File: config.mk
export PLATFORM = asap7
export DESIGN_NAME = eth_cfg_loader
export DESIGN_NICKNAME = d
export VERILOG_FILES = /design/src/rtl/eth_cfg_loader.sv
export SDC_FILE = /design/constraint.sdc
export NUM_CORES = 1
export LEC_CHECK = 0
export BUFFER_PORTS_ARGS = -buffer_cell BUFx4_ASAP7_75t_R
export CAP_MARGIN = 20
export CORE_MARGIN = 2
export CORE_UTILIZATION = 55
export CORNER = TC
export DETAILED_ROUTE_END_ITERATION = 10
export GPL_TIMING_DRIVEN = 0
export HOLD_SLACK_MARGIN = 3.0
export PLACE_DENSITY = 0.79
export SLEW_MARGIN = 10
export SYNTH_ARGS = -nofsm -noshare
export SYNTH_HDL_FRONTEND = slang
export SYNTH_SLANG_ARGS = --single-unit
File: constraint.sdc
# times in ps, capacitances in fF
create_clock -name cfg_clk -period 620 [get_ports cfg_clk]
set_input_delay 93 -clock cfg_clk [delete_from_list [all_inputs] [get_ports cfg_clk]]
set_output_delay 93 -clock cfg_clk [all_outputs]
set_load 0.5 [all_outputs]
File: src/rtl/eth_cfg_loader.sv
// rtl/eth_cfg_loader.sv - snapshots MAC/IP/UDP ports and writes them into the Ethernet bridge config map
//
// Ports:
//   cfg_clk        clock
//   rst            synchronous active-high reset
//   mac/ip         station MAC (mac[47:40] first octet) and IPv4 address (ip[31:24] first octet)
//   udp_ports      NPORTS x 16-bit UDP ports, port n at [16n+15:16n]
//   rx_en_req      host request for receive enable
//   load           single-cycle (re)load request
//   cfg_valid      write strobe, one cycle per byte
//   cfg_addr       write address, [4]=0 MAC/IP bank, [4]=1 UDP bank
//   cfg_wdata      write byte
//   cfg_enable_rx  receive enable to the bridge
//   busy/done      sequence in progress / one-cycle completion pulse
//   load_count     completed sequences, wraps at 255
module eth_cfg_loader #(
    parameter int NPORTS      = 2,
    parameter int GAP         = 0,
    parameter int QUIESCE_CYC = 16,
    parameter int AUTO_LOAD   = 1
) (
    input  logic                  cfg_clk,
    input  logic                  rst,
    input  logic [47:0]           mac,
    input  logic [31:0]           ip,
    input  logic [16*NPORTS-1:0]  udp_ports,
    input  logic                  rx_en_req,
    input  logic                  load,
    output logic                  cfg_valid,
    output logic [4:0]            cfg_addr,
    output logic [7:0]            cfg_wdata,
    output logic                  cfg_enable_rx,
    output logic                  busy,
    output logic                  done,
    output logic [7:0]            load_count
);

    localparam logic [4:0] LAST_IDX = 5'(10 + 2 * NPORTS - 1);
    localparam logic [3:0] GAP_V    = 4'(GAP);
    localparam logic [7:0] Q_LAST   = 8'(QUIESCE_CYC - 1);

    typedef enum logic [2:0] {
        IDLE     = 3'd0,
        QUIESCE  = 3'd1,
        WR_MACIP = 3'd2,
        WR_UDP   = 3'd3,
        FINISH   = 3'd4
    } state_t;

    state_t        state;
    state_t        state_nx;
    logic [7:0]    qcnt;
    logic [3:0]    gcnt;
    logic [4:0]    widx;
    logic          pend;
    logic          auto_req;
    logic [79:0]   macip_snap;
    logic [127:0]  ports_snap;

    logic          writing;
    logic          last_wr;
    logic          start;
    logic [3:0]    mi;
    logic [3:0]    uidx;

    logic          valid_d;
    logic [4:0]    addr_d;
    logic [7:0]    wdata_d;
    logic          en_d;
    logic          busy_d;
    logic          done_d;
    logic [7:0]    count_d;

    // A byte goes out whenever a write state has exhausted its inter-write gap.
    assign writing = ((state == WR_MACIP) || (state == WR_UDP)) && (gcnt == 4'd0);
    assign last_wr = writing && (widx == LAST_IDX);
    // A new sequence begins from IDLE on a request, or straight out of FINISH
    // when a request arrived during the previous sequence.
    assign start   = ((state == IDLE) && (load || auto_req)) ||
                     ((state == FINISH) && (pend || load));

    // MAC/IP bytes are stored first-octet-high, so byte k sits 9-k octets up.
    assign mi   = 4'd9 - widx[3:0];
    // UDP byte index relative to the start of the UDP bank (wraps correctly mod 16).
    assign uidx = widx[3:0] - 4'd10;

    always_ff @(posedge cfg_clk) begin
        if (rst) begin
            state <= IDLE;
        end else begin
            state <= state_nx;
        end
    end

    always_comb begin
        state_nx = state;
        case (state)
            IDLE:     if (load || auto_req) state_nx = QUIESCE;
            QUIESCE:  if (qcnt == Q_LAST) state_nx = WR_MACIP;
            WR_MACIP: if (writing && widx == 5'd9) state_nx = WR_UDP;
            WR_UDP:   if (last_wr) state_nx = FINISH;
            FINISH:   state_nx = (pend || load) ? QUIESCE : IDLE;
            default:  state_nx = IDLE;
        endcase
    end

    always_comb begin
        valid_d = writing;
        addr_d  = cfg_addr;
        wdata_d = cfg_wdata;
        if (writing) begin
            if (widx < 5'd10) begin
                addr_d  = widx;
                wdata_d = macip_snap[{mi, 3'b000} +: 8];
            end else begin
                addr_d  = {1'b1, uidx};
                // Port n high byte is addressed first; its bit offset is 16n+8.
                wdata_d = ports_snap[{uidx[3:1], ~uidx[0], 3'b000} +: 8];
            end
        end
        busy_d  = (state == QUIESCE) || (state == WR_MACIP) || (state == WR_UDP);
        done_d  = (state == FINISH);
        count_d = load_count + {7'd0, state == FINISH};
        // FINISH is visible as the first idle cycle, unless another sequence
        // follows immediately, in which case reception stays quiesced.
        en_d    = rx_en_req && ((state == IDLE) ||
                                ((state == FINISH) && !pend && !load));
    end

    always_ff @(posedge cfg_clk) begin
        if (rst) begin
            qcnt          <= 8'd0;
            gcnt          <= 4'd0;
            widx          <= 5'd0;
            pend          <= 1'b0;
            auto_req      <= (AUTO_LOAD != 0);
            macip_snap    <= 80'd0;
            ports_snap    <= 128'd0;
            cfg_valid     <= 1'b0;
            cfg_addr      <= 5'd0;
            cfg_wdata     <= 8'd0;
            cfg_enable_rx <= 1'b0;
            busy          <= 1'b0;
            done          <= 1'b0;
            load_count    <= 8'd0;
        end else begin
            auto_req <= 1'b0;

            if (state == FINISH) begin
                pend <= 1'b0;
            end else if (load && state != IDLE) begin
                pend <= 1'b1;
            end

            if (start) begin
                macip_snap <= {mac, ip};
                ports_snap <= 128'(udp_ports);
                qcnt       <= 8'd0;
            end else if (state == QUIESCE) begin
                qcnt <= qcnt + 8'd1;
            end

            if (state == QUIESCE) begin
                gcnt <= 4'd0;
                widx <= 5'd0;
            end else if (state == WR_MACIP || state == WR_UDP) begin
                if (writing) begin
                    widx <= widx + 5'd1;
                    gcnt <= GAP_V;
                end else begin
                    gcnt <= gcnt - 4'd1;
                end
            end

            cfg_valid     <= valid_d;
            cfg_addr      <= addr_d;
            cfg_wdata     <= wdata_d;
            cfg_enable_rx <= en_d;
            busy          <= busy_d;
            done          <= done_d;
            load_count    <= count_d;
        end
    end

endmodule

Word level (Yosys, flattened, before mapping). Index checks and enable logic that the tools add are counted.

Register bits: 159. Input bits: 116. Output and inout bits: 25.

Add/subtract/negate cells: 6. Magnitude comparators: 1. Equality and inequality tests: 11. Shift operators: 2. Mux-type cells: 10. Bitwise operators: 1. Reductions and logical operators: 26.

Operators with widths (count): $shiftx A128 B8 Y8 (1); $shiftx A80 B8 Y8 (1); $pmux W3 S5 (1); $mux W3 (4); $eq A5 B4 Y1 const B (2); $logic_and A1 B1 Y1 (9); $add A8 B1 Y8 (1); $add A8 B1 Y8 const B (1); $eq A8 B4 Y1 const B (1); $mux W8 (1); $logic_or A1 B1 Y1 (7); $eq A3 B2 Y1 const B (2); $ne A2 B2 Y1 const B (3); $reduce_or A2 Y1 (3); $add A5 B1 Y5 const B (1); $lt A5 B4 Y1 const B (1); $mux W5 (1); $logic_not A4 Y1 (1); $mux W4 (1); $reduce_and A4 Y1 (1); $sub A4 B1 Y4 const B (1); $sub A4 B4 Y4 const A (1); $sub A4 B4 Y4 const B (1); $eq A3 B1 Y1 const B (1); other kinds (8) (10).

Logic depth before layout (Yosys ltp). Gate-level depths: netlist of run 1.

Word-level depth: 6. Depth in mapped cells: 8. Mapped depth without buffers: 5.

Worst setup path after synthesis of run 1. Ideal clock, no wire load.

Path type: reg2reg. Start: reg qcnt[0]. End: reg qcnt[7]. Library setup time: 14.4 ps. Arrival time: 264.1 ps. Required time: 605.6 ps. Path slack: 341.5 ps. Cell stages (with the launch flop): 6. Period minus slack after synthesis: 278.5 ps. Path through: DFFHQNx1 > OR4x1 > OR5x1 > OR3x1 > XOR2x2 > AND2x4.

Longest elaborated chain between the ends: 1.

RTL lines: start, declared (RTL line 52) `logic [7:0] qcnt;`; start signal, assigned (RTL line 160) `qcnt <= qcnt + 8'd1;`; $add A8 B1 Y8 (RTL line 160).

Every way passes these cells. A chain may end at the register's enable or synchronous reset.

Worst setup path after layout of run 1. Ends and elaborated chain as after synthesis.

==> impl_metrics.json, run 1 <==
{
  "n_fill_cell": 1001,
  "dp_hpwl_um": 1990,
  "outcome": "complete, no violations",
  "grt_use_total_pct": 9.54,
  "worst_pin_slew_ps": 65.9,
  "synth_cell_types": 31,
  "cts_tree": "done",
  "synth_top_area_share_pct": 43.2,
  "leakagePower_nw": 122,
  "grt_util_m2_pct": 21.8,
  "yosys_warnings": 1,
  "maxSlewViolCount": 0,
  "instances_no_fill": 1070,
  "via_per_inst": 7.52,
  "yosysSeqAreaShare_pct": 43.2,
  "min_from": "rst",
  "holdCritPathClass": "in -> reg",
  "ios": 141,
  "rsz0062_at_grt": "false",
  "grt_pass1_wl_um": 3910,
  "crit_buf_inv": 0,
  "hold_buffers": 0,
  "nets": 1071,
  "path_clk_slew_ps": 18,
  "path_cells": "OR4x1 -> OR5x1 -> OR3x1 -> XOR2x2 -> AND2x4",
  "port_buffers": 140,
  "num_vias": 8046,
  "dr.pass1.iters": 4,
  "die_area_um2": 323,
  "p_per_area_nw_per_um2": 6510,
  "cts_buffer_depth": 2,
  "clk_latency_ps": 86,
  "synth_nets": 912,
  "gp_congestion": 0.582,
  "cts_setup_buffers": 0,
  "cts.sinks": 159,
  "initial_core_util_pct": 56.2,
  "drive_gt1_share_pct": 46.7,
  "gr-usage-m3_pct": 17.8,
  "fin_hold_ws_ps": 18.9,
  "ir_drop_mv": 2.51,
  "routed_wirelength_um": 2580,
  "cts_max_level": 4,
  "worst_hold_path.num_cells": 1,
  "die_w_um": 18.0,
  "crit_arrival_ps": 369,
  "syn_area_per_cell_um2": 0.135,
  "ys_ff_latch": 159,
  "cts_resized": 0,
  "reg2regPathDepth": 5,
  "reg2reg_slack_ps": 321,
  "layout_min_cycle_time_ps": 299,
  "period_share_pct": 48.2,
  "clockRootBuffer": "BUFx4",
  "start_kind": "flop",
  "synth_area_leaders": "DFFHQNx1 43%, OA211x2 14%, NAND2x1 12%",
  "max_freq_mhz": 3350,
  "drv_cap": 0,
  "setup_tns_ps": 0,
  "holdPathEnd": "auto_req$_DFF_P_",
  "cts_buffers": 17,
  "coreArea_um2": 191,
  "endpoint_kind": "flop",
  "antenna_cells": 0,
  "dp_cells": 1038,
  "r2r-end": "qcnt[7]$_SDFFE_PP0P_",
  "die_height_um": 18.0,
  "postRouteAntennaNets": 0,
  "busiest_layer": "M2",
  "crit_family": "simple AND/OR/NAND/NOR gates",
  "reg2reg_from": "qcnt[0]$_SDFFE_PP0P_",
  "cp_max_fo": 4,
  "first_global_vias": 7345,
  "synthCells": 796,
  "power_w": 0.000852,
  "slew_headroom_pct": 79.4,
  "num_rows": 51,
  "grt_start_max_net_pins": 17,
  "syn_area_um2": 107,
  "clock_skew_ps": 6.49,
  "syn2layout_area_growth_pct": 22.0,
  "drt_iter0_markers": 201,
  "post_drt_wl_per_cell_um": 2.41,
  "use_m4_pct": 3.86,
  "grt-ovfl-total": 0,
  "hold_viol": 0,
  "finalSetupViolations": 0,
  "yosys.area.top_type": "DFFHQNx1",
  "drc_errors": 0,
  "slowest_stage": "DFFHQNx1",
  "cp.required_ps": 690,
  "path_class": "reg -> reg",
  "max_stage_delay_ps": 66
}
==> worst reg2reg max path: stages (launching register included) <==
cell and delay [ps]:
DFFHQNx1 66, OR4x1 57, OR5x1 66, OR3x1 40, XOR2x2 37, AND2x4 18
==> cell usage after synthesis <==
master,n
DFFHQNx1,159
NOR2x1,9
BUFx3,8
NOR3x1,1
OR4x1,6
AND3x1,23
OA21x2,5
AO221x1,7
INVx2,3
AO22x1,13
INVx1,48
OAI21x1,18
BUFx6f,1
NAND2x2,1
XNOR2x2,8
NAND2x1,143
AND2x2,46
AND5x1,2
AOI221x1,6
BUFx2,57
NAND3x1,2
OR3x1,15
OR5x1,2
AO21x1,49
AND4x1,5
AND2x4,1
XOR2x2,4
OR2x2,13
OA211x2,133
AOI21x1,2
AOI211x1,6
==> kinds of logic after synthesis <==
| kind of cell | count (synthesis) | share of synthesized area (%) |
|---|---|---|
| AO/OA/AOI/OAI | 239 | 25.8 |
| AND/OR/NAND/NOR | 269 | 22.5 |
| buffers and inverters | 117 | 6.78 |
| XOR/XNOR | 12 | 1.79 |
| flip-flops | 159 | 43.2 |
==> worst max path at each step <==
stage / startpoint / to / cells after the start
after global placement: load / macip_snap[57]$_SDFFE_PP0P_ / 7
final: qcnt[0]$_SDFFE_PP0P_ / qcnt[7]$_SDFFE_PP0P_ / 5
after CTS: qcnt[0]$_SDFFE_PP0P_ / qcnt[7]$_SDFFE_PP0P_ / 5
after detailed placement: load / ports_snap[3]$_SDFFE_PP0P_ / 7
after global routing: qcnt[0]$_SDFFE_PP0P_ / qcnt[7]$_SDFFE_PP0P_ / 5
after floorplan: qcnt[0]$_SDFFE_PP0P_ / qcnt[7]$_SDFFE_PP0P_ / 5
==> placed cells by master, fill, tap and decap left out, drive strengths merged, types with 9 or more instances in the layout <==
cell	synthesis	final
AO21	49	49
OA211	133	133
OAI21	18	18
AO22	13	13
OR3	15	15
BUF	66	228
AND3	23	23
NAND2	144	144
INV	51	58
DFFHQN	159	159
AND2	47	47
NOR2	9	9
OR2	13	13
==> flip-flops by register name (all words and copies together), names as in the netlist <==
signal,cells
cfg_addr,5
pend,1
busy,1
state,3
auto_req,1
ports_snap,32
cfg_valid,1
cfg_enable_rx,1
macip_snap,80
load_count,8
cfg_wdata,8
qcnt,8
done,1
gcnt,4
widx,5
==> cell type report <==
class	count	area [µm²]	share of cell area, %
repair buffers	140	14.3	10.9
well taps	102	2.97	2.27
clock inverters	10	1.72	1.31
plain buffers	66	5.00	3.82
multi-input cells	520	53.7	41.0
flip-flops and latches	159	46.4	35.4
clock buffers	22	4.59	3.51
inverters	51	2.27	1.74
==> per-layer routing <==
| metal | routed length (µm) | vias to the layer above |
|---|---|---|
| M5 | 119 | 0 |
| M1 | - | 3092 |
| M3 | 1170 | 600 |
| M2 | 971 | 4259 |
| M7 | 0 | - |
| M6 | 0 | 0 |
| M4 | 320 | 95 |
==> metrics by stage <==
step           worst slack (ps)  utilization (%)  area, µm²
2_1_floorplan               341                -        107
3_3_place_gp                306             65.2        125
3_5_place_dp                306             65.2        125
4_1_cts                     324             68.5        131
5_1_grt                     318             68.5        131
6_report                    321             68.5        131
==> report_power, final <==
| group | internal (W) | switching [W] | total, W |
|---|---|---|---|
| logic | 0.0000958 | 0.0000808 | 0.000177 |
| registers | 0.000356 | 0.0000250 | 0.000381 |
| clock network | 0.000165 | 0.000129 | 0.000294 |
Note: power is estimated with default switching activity, not from simulation.
==> inputs of run 2 (changes only) <==
- ABC_AREA: default -> 1
- clock period: 620 -> 280 ps (I/O delays scaled with it)
==> run 2 against run 1 <==
- via count grew 16%
- largest cell class unchanged
- sequential power rose to 3.2 times the previous value
- worst hold slack got worse by 11 ps
- flip-flop and latch count stayed put
- largest power group is now combinational cells
- utilization rose by 8.1 points
- clock skew is 1.3 ps higher
- critical path depth grew 3
==> impl_metrics.json, run 2 <==
{
  "initial_core_util_pct": 55.9,
  "drt_iter0_markers": 119,
  "synthCells": 884,
  "endpoint_kind": "flop",
  "yosys_warnings": 1,
  "crit_arrival_ps": 350,
  "synth.most_common_cell": "DFFHQNx1",
  "postLayoutCellArea_um2": 158,
  "cp_common_cell": "OA21x2",
  "syn2layout_area_growth_pct": 37.0,
  "ios": 141,
  "start_kind": "flop",
  "ir_drop_mv": 7.09,
  "highest_layer": "M5",
  "synth_flop_cell": "DFFHQNx1",
  "path_cells": "INVx2 -> OA21x2 -> AND2x4 -> NOR2x2 -> BUFx6f -> BUFx12f -> AOI21x1 -> OA21x2",
  "worst_pin_slew_ps": 91.7,
  "hold_viol": 0,
  "max_freq_mhz": 3600,
  "top_regs": "macip_snap x80, ports_snap x32",
  "first_global_vias": 8558,
  "post_drt_wl_per_cell_um": 2.11,
  "max_stage_delay_ps": 73,
  "drv_cap": 0,
  "synth_top_area_share_pct": 40.2,
  "num_rows": 53,
  "cts_buffers": 17,
  "gp_congestion": 0.588,
  "cts_buffer_depth": 2,
  "syn_area_per_cell_um2": 0.131,
  "top_register": "macip_snap",
  "syn_area_um2": 115,
  "ys_ff_latch": 159,
  "dp_hpwl_um": 2070,
  "num_vias": 9332,
  "route.m3.wl_um": 1450,
  "clock_skew_ps": 7.83,
  "p_per_area_nw_per_um2": 21800,
  "route.m4.wl_um": 300,
  "path_clk_slew_ps": 17,
  "clockRootBuffer": "BUFx4",
  "synth_cell_types": 31,
  "grt_pass1_wl_um": 4400,
  "cp.required_ps": 352,
  "postRouteAntennaNets": 0,
  "yosysSeqAreaShare_pct": 40.2,
  "outcome": "complete, no violations",
  "yosys.area.top_type": "DFFHQNx1",
  "grt_start_max_net_pins": 17,
  "n_fill_cell": 960,
  "routed_wirelength_um": 2960,
  "async_reset_ff_share_pct": 0,
  "layout_common_cells": "255 x BUFx2, 156 x DFFHQNx1, 151 x AOI21x1, 142 x BUFx4, 105 x OA21x2",
  "coreArea_um2": 206,
  "die_height_um": 18.5,
  "slew_headroom_pct": 71.3,
  "clk_latency_ps": 88,
  "holdCritPathClass": "in -> reg",
  "place_ws_ps": -28.8,
  "final_common_cell": "BUFx2",
  "layout_min_cycle_time_ps": 278,
  "setup_tns_ps": 0,
  "synth_nets": 1000,
  "period_share_pct": 99.3,
  "final.setup.worst_slack_ps": 1.89,
  "largest_reg_flops": 80,
  "synth_common_cells": "159 x DFFHQNx1, 151 x AOI21x1, 105 x OA21x2, 86 x INVx1, 67 x OAI21x1",
  "port_buffers": 140,
  "cts.sinks": 159,
  "maxSlewViolCount": 0,
  "path_class": "reg -> reg",
  "drive_gt1_share_pct": 49.5,
  "finalSetupViolations": 0,
  "grt-ovfl-total": 0,
  "drc_errors": 0,
  "antenna_cells": 0,
  "via_per_inst": 6.67,
  "die_area_um2": 342,
  "grt_use_total_pct": 9.99,
  "cts_tree": "done",
  "power_w": 0.00344,
  "nets": 1397,
  "slowest_stage": "DFFHQNx2",
  "leakagePower_nw": 146,
  "cp_max_fo": 10,
  "die_w_um": 18.5,
  "m2Wirelength_um": 1090,
  "dr.pass1.iters": 4,
  "rsz0062_at_grt": "true",
  "place_area_um2": 133,
  "cts_max_level": 4,
  "synth_area_leaders": "DFFHQNx1 40%, AOI21x1 15%, OA21x2 9.3%"
}
## run 2: changes by cell type after synthesis, moves of 38 or more
cell,previous run,this run
INVx1,48,86
AOI21x1,2,151
OA211x2,133,2
OAI21x1,18,67
OA21x2,5,105
NAND2x1,143,62
## run 2: worst paths after layout
| check | from | end | slack [ps] | depth (start not counted) |
|---|---|---|---|---|
| worst max-delay path | state[2]$_SDFFE_PP0P_ | macip_snap[42]$_SDFFE_PP0P_ | 2 | 8 |
| worst min-delay path | ip[28] | macip_snap[28]$_SDFFE_PP0P_ | 7 | 3 |
| worst max register to register | state[2]$_SDFFE_PP0P_ | macip_snap[42]$_SDFFE_PP0P_ | 2 | 8 |
| worst min register to register | macip_snap[23]$_SDFFE_PP0P_ | macip_snap[23]$_SDFFE_PP0P_ | 51 | 1 |
## run 2: critical path, delay by kind of cell, from the launching register on
kind                   cells  cell delay [ps]
AO/OA/AOI/OAI              3               66
AND/OR/NAND/NOR            2               44
buffers and inverters      3               75
flip-flops                 1               73
## run 2: report_power, final
part	internal [W]	leakage, nW	total, W	switching (W)
Clock	0.000359	7.89	0.000634	0.000275
Sequential	0.00105	36.0	0.00122	0.000166
Combinational	0.000752	102	0.00159	0.000836
Total	0.00217	146	0.00344	0.00128
## run 2: cell families (layout without fill, tap and decap cells)
group           count (synthesis)  count (layout)  synth area share [%]
compound gates                385             385                  36.9
xor+xnor                        6               6                 0.834
buf+inv                       150             560                  7.56
flops                         159             159                  40.2
simple gates                  184             184                  14.5
## run 2: through the flow
stage / util [%] / cells / hold slack [ps]
after floorplan: - / 884 / 31.4
after global placement: 64.3 / 1130 / 51.6
after detailed placement: 64.3 / 1130 / 51.8
after CTS: 73.9 / 1343 / 3.00
after global routing: 76.6 / 1400 / 3.00
final: 76.6 / 1400 / 7.47
## run 2: area by class of cell
class	count	area, µm²	share of cell area [%]
multi-input combinational	575	60.5	38.3
sequential	159	46.4	29.4
timing repair buffer	379	32.2	20.4
buffer	57	6.08	3.85
clock buffer	22	4.59	2.90
inverter	92	4.21	2.67
tap	106	3.09	1.95
clock inverter	10	1.06	0.673
## run 2: timing repair
item                                   CTS  global route
setup buffers                           10             1
cloned                                   0             1
pin swaps                                3             2
setup endpoints to repair              132           127
endpoints found under the hold margin  114            56
hold buffers                           171            56
resized for setup                       21            39
## run 2: layer usage
| metal | global-route usage, % | vias up |
|---|---|---|
| M1 | - | 3757 |
| M2 | 22.7 | 4986 |
| M6 | 0 | 0 |
| M4 | 3.39 | 115 |
| M5 | 2.64 | 0 |
| M3 | 19.9 | 474 |
| M7 | 0 | - |
==> inputs of run 3 (changes only) <==
- ABC_AREA: 1 -> default
- CAP_MARGIN: 20 -> default
- SKIP_CTS_REPAIR_TIMING: default -> 1
==> run 3 against run 2 <==
- die area decreased by 5.5%
- cell count decreased by 14%
- worst setup slack improved by 0.53 ps
- non-clock buffer count decreased by 103
- utilization decreased by 2.9 points
- count of clock-buffer cells in the layout unchanged
==> impl_metrics.json, run 3 (same netlist as run 1, synthesis figures left out) <==
{
  "setup_tns_ps": 0,
  "routed_wirelength_um": 2750,
  "dr.pass1.iters": 4,
  "grt_pass1_wl_um": 3910,
  "p_per_area_nw_per_um2": 13700,
  "gp_congestion": 0.582,
  "largest_reg_flops": 80,
  "die_w_um": 18.0,
  "cp.required_ps": 352,
  "num_vias": 8637,
  "hold_viol": 0,
  "period_share_pct": 99.1,
  "cts_buffers": 17,
  "drive_gt1_share_pct": 53.1,
  "max_freq_mhz": 3600,
  "top_register": "macip_snap",
  "initial_core_util_pct": 56.2,
  "leakagePower_nw": 133,
  "crit_arrival_ps": 349,
  "antenna_cells": 0,
  "layout_common_cells": "162 x BUFx2, 158 x DFFHQNx1, 143 x NAND2x1, 141 x BUFx4, 133 x OA211x2",
  "min_from": "ip[13]",
  "startpoint": "state[2]$_SDFFE_PP0P_",
  "cts_buffer_depth": 2,
  "reg2reg_from": "state[2]$_SDFFE_PP0P_",
  "holdCritPathClass": "in -> reg",
  "cp_max_fo": 10,
  "die_area_um2": 323,
  "final.setup.worst_slack_ps": 2.42,
  "layout_min_cycle_time_ps": 278,
  "endpoint_kind": "flop",
  "place_ws_ps": -13.2,
  "path_class": "reg -> reg",
  "ir_drop_mv": 5.84,
  "path_clk_slew_ps": 19,
  "via_per_inst": 7.22,
  "drv_cap": 0,
  "maxSlewViolCount": 0,
  "postRouteAntennaNets": 0,
  "clock_skew_ps": 6.65,
  "post_drt_wl_per_cell_um": 2.30,
  "num_rows": 51,
  "clk_latency_ps": 86,
  "nets": 1198,
  "dp_hpwl_um": 1990,
  "drt_iter0_markers": 230,
  "drc_errors": 0,
  "final_common_cell": "BUFx2",
  "syn2layout_area_growth_pct": 31.3,
  "cts_max_level": 4,
  "worst_pin_slew_ps": 68.9,
  "coreArea_um2": 191,
  "cts_tree": "done",
  "rsz0062_at_grt": "true",
  "ios": 141,
  "grt_start_max_net_pins": 17,
  "port_buffers": 140,
  "start_kind": "flop",
  "outcome": "complete, no violations",
  "clockRootBuffer": "BUFx4",
  "slew_headroom_pct": 78.5,
  "top_regs": "macip_snap x80, ports_snap x32",
  "grt-ovfl-total": 0,
  "finalSetupViolations": 0,
  "cts.sinks": 159,
  "grt_use_total_pct": 9.54,
  "first_global_vias": 7345,
  "die_height_um": 18.0
}
[run 3: cell types whose count changed in the layout (fill, tap and decap cells not counted), moves of 13 or more]
cell | before | now
OA211x2 | 2 | 133
INVx1 | 81 | 48
OAI21x1 | 67 | 18
AOI21x1 | 151 | 2
NOR2x1 | 45 | 8
AO22x1 | 0 | 13
BUFx2 | 255 | 162
OA21x2 | 105 | 5
NAND2x1 | 61 | 143
AND2x2 | 17 | 46
[run 3: routing by layer]
metal | GRT usage (%) | up-vias | routed length, µm | share of wire (%)
M1 | - | 3346 | - | -
M3 | 17.8 | 625 | 1290 | 47
M5 | 3.31 | 0 | 119 | 4.3
M2 | 21.8 | 4567 | 1010 | 37
M6 | 0 | 0 | 0 | 0
M7 | 0 | - | 0 | 0
M4 | 3.86 | 99 | 335 | 12
[run 3: cell type report]
class                   count  area (µm²)
clock buffers              22        4.59
well taps                 102        2.97
repair buffers            267        23.7
clock inverters            10        1.72
inverters                  51        2.27
multi-input cells         520        53.8
fillers                   947        50.2
flip-flops and latches    159        46.4
plain buffers              66        5.54
[run 3: power by group]
part / switching (W) / internal, W / leakage, nW
clock: 0.000288 / 0.000366 / 8.25
combinational: 0.000189 / 0.000239 / 89.1
sequential: 0.0000556 / 0.000788 / 35.9
[run 3: worst paths after layout]
path,end,slack (ps),cells after the start
setup / recovery,ports_snap[14]$_SDFFE_PP0P_,2,8
hold / removal,macip_snap[13]$_SDFFE_PP0P_,11,3
setup reg to reg,ports_snap[14]$_SDFFE_PP0P_,2,8
hold reg to reg,cfg_wdata[1]$_SDFFE_PP0P_,63,1
[run 3: critical path: stages, from the launching register on]
cell,delay [ps]
DFFHQNx1,49
BUFx3,28
NAND2x1,20
OAI21x1,13
AO21x1,29
BUFx3,36
BUFx3,38
NAND2x1,18
OA211x2,28
[run 3: metrics by stage]
step | cells | area, µm² | hold slack (ps) | total power, W | utilization, %
2_1_floorplan | 796 | 107 | 31.4 | 0.00116 | -
3_3_place_gp | 1038 | 125 | 57.0 | 0.00125 | 65.2
3_5_place_dp | 1038 | 125 | 57.0 | 0.00125 | 65.2
4_1_cts | 1070 | 131 | -33.4 | 0.00189 | 68.5
5_1_grt | 1197 | 141 | 7.28 | 0.00197 | 73.7
6_report | 1197 | 141 | 10.5 | 0.00193 | 73.7
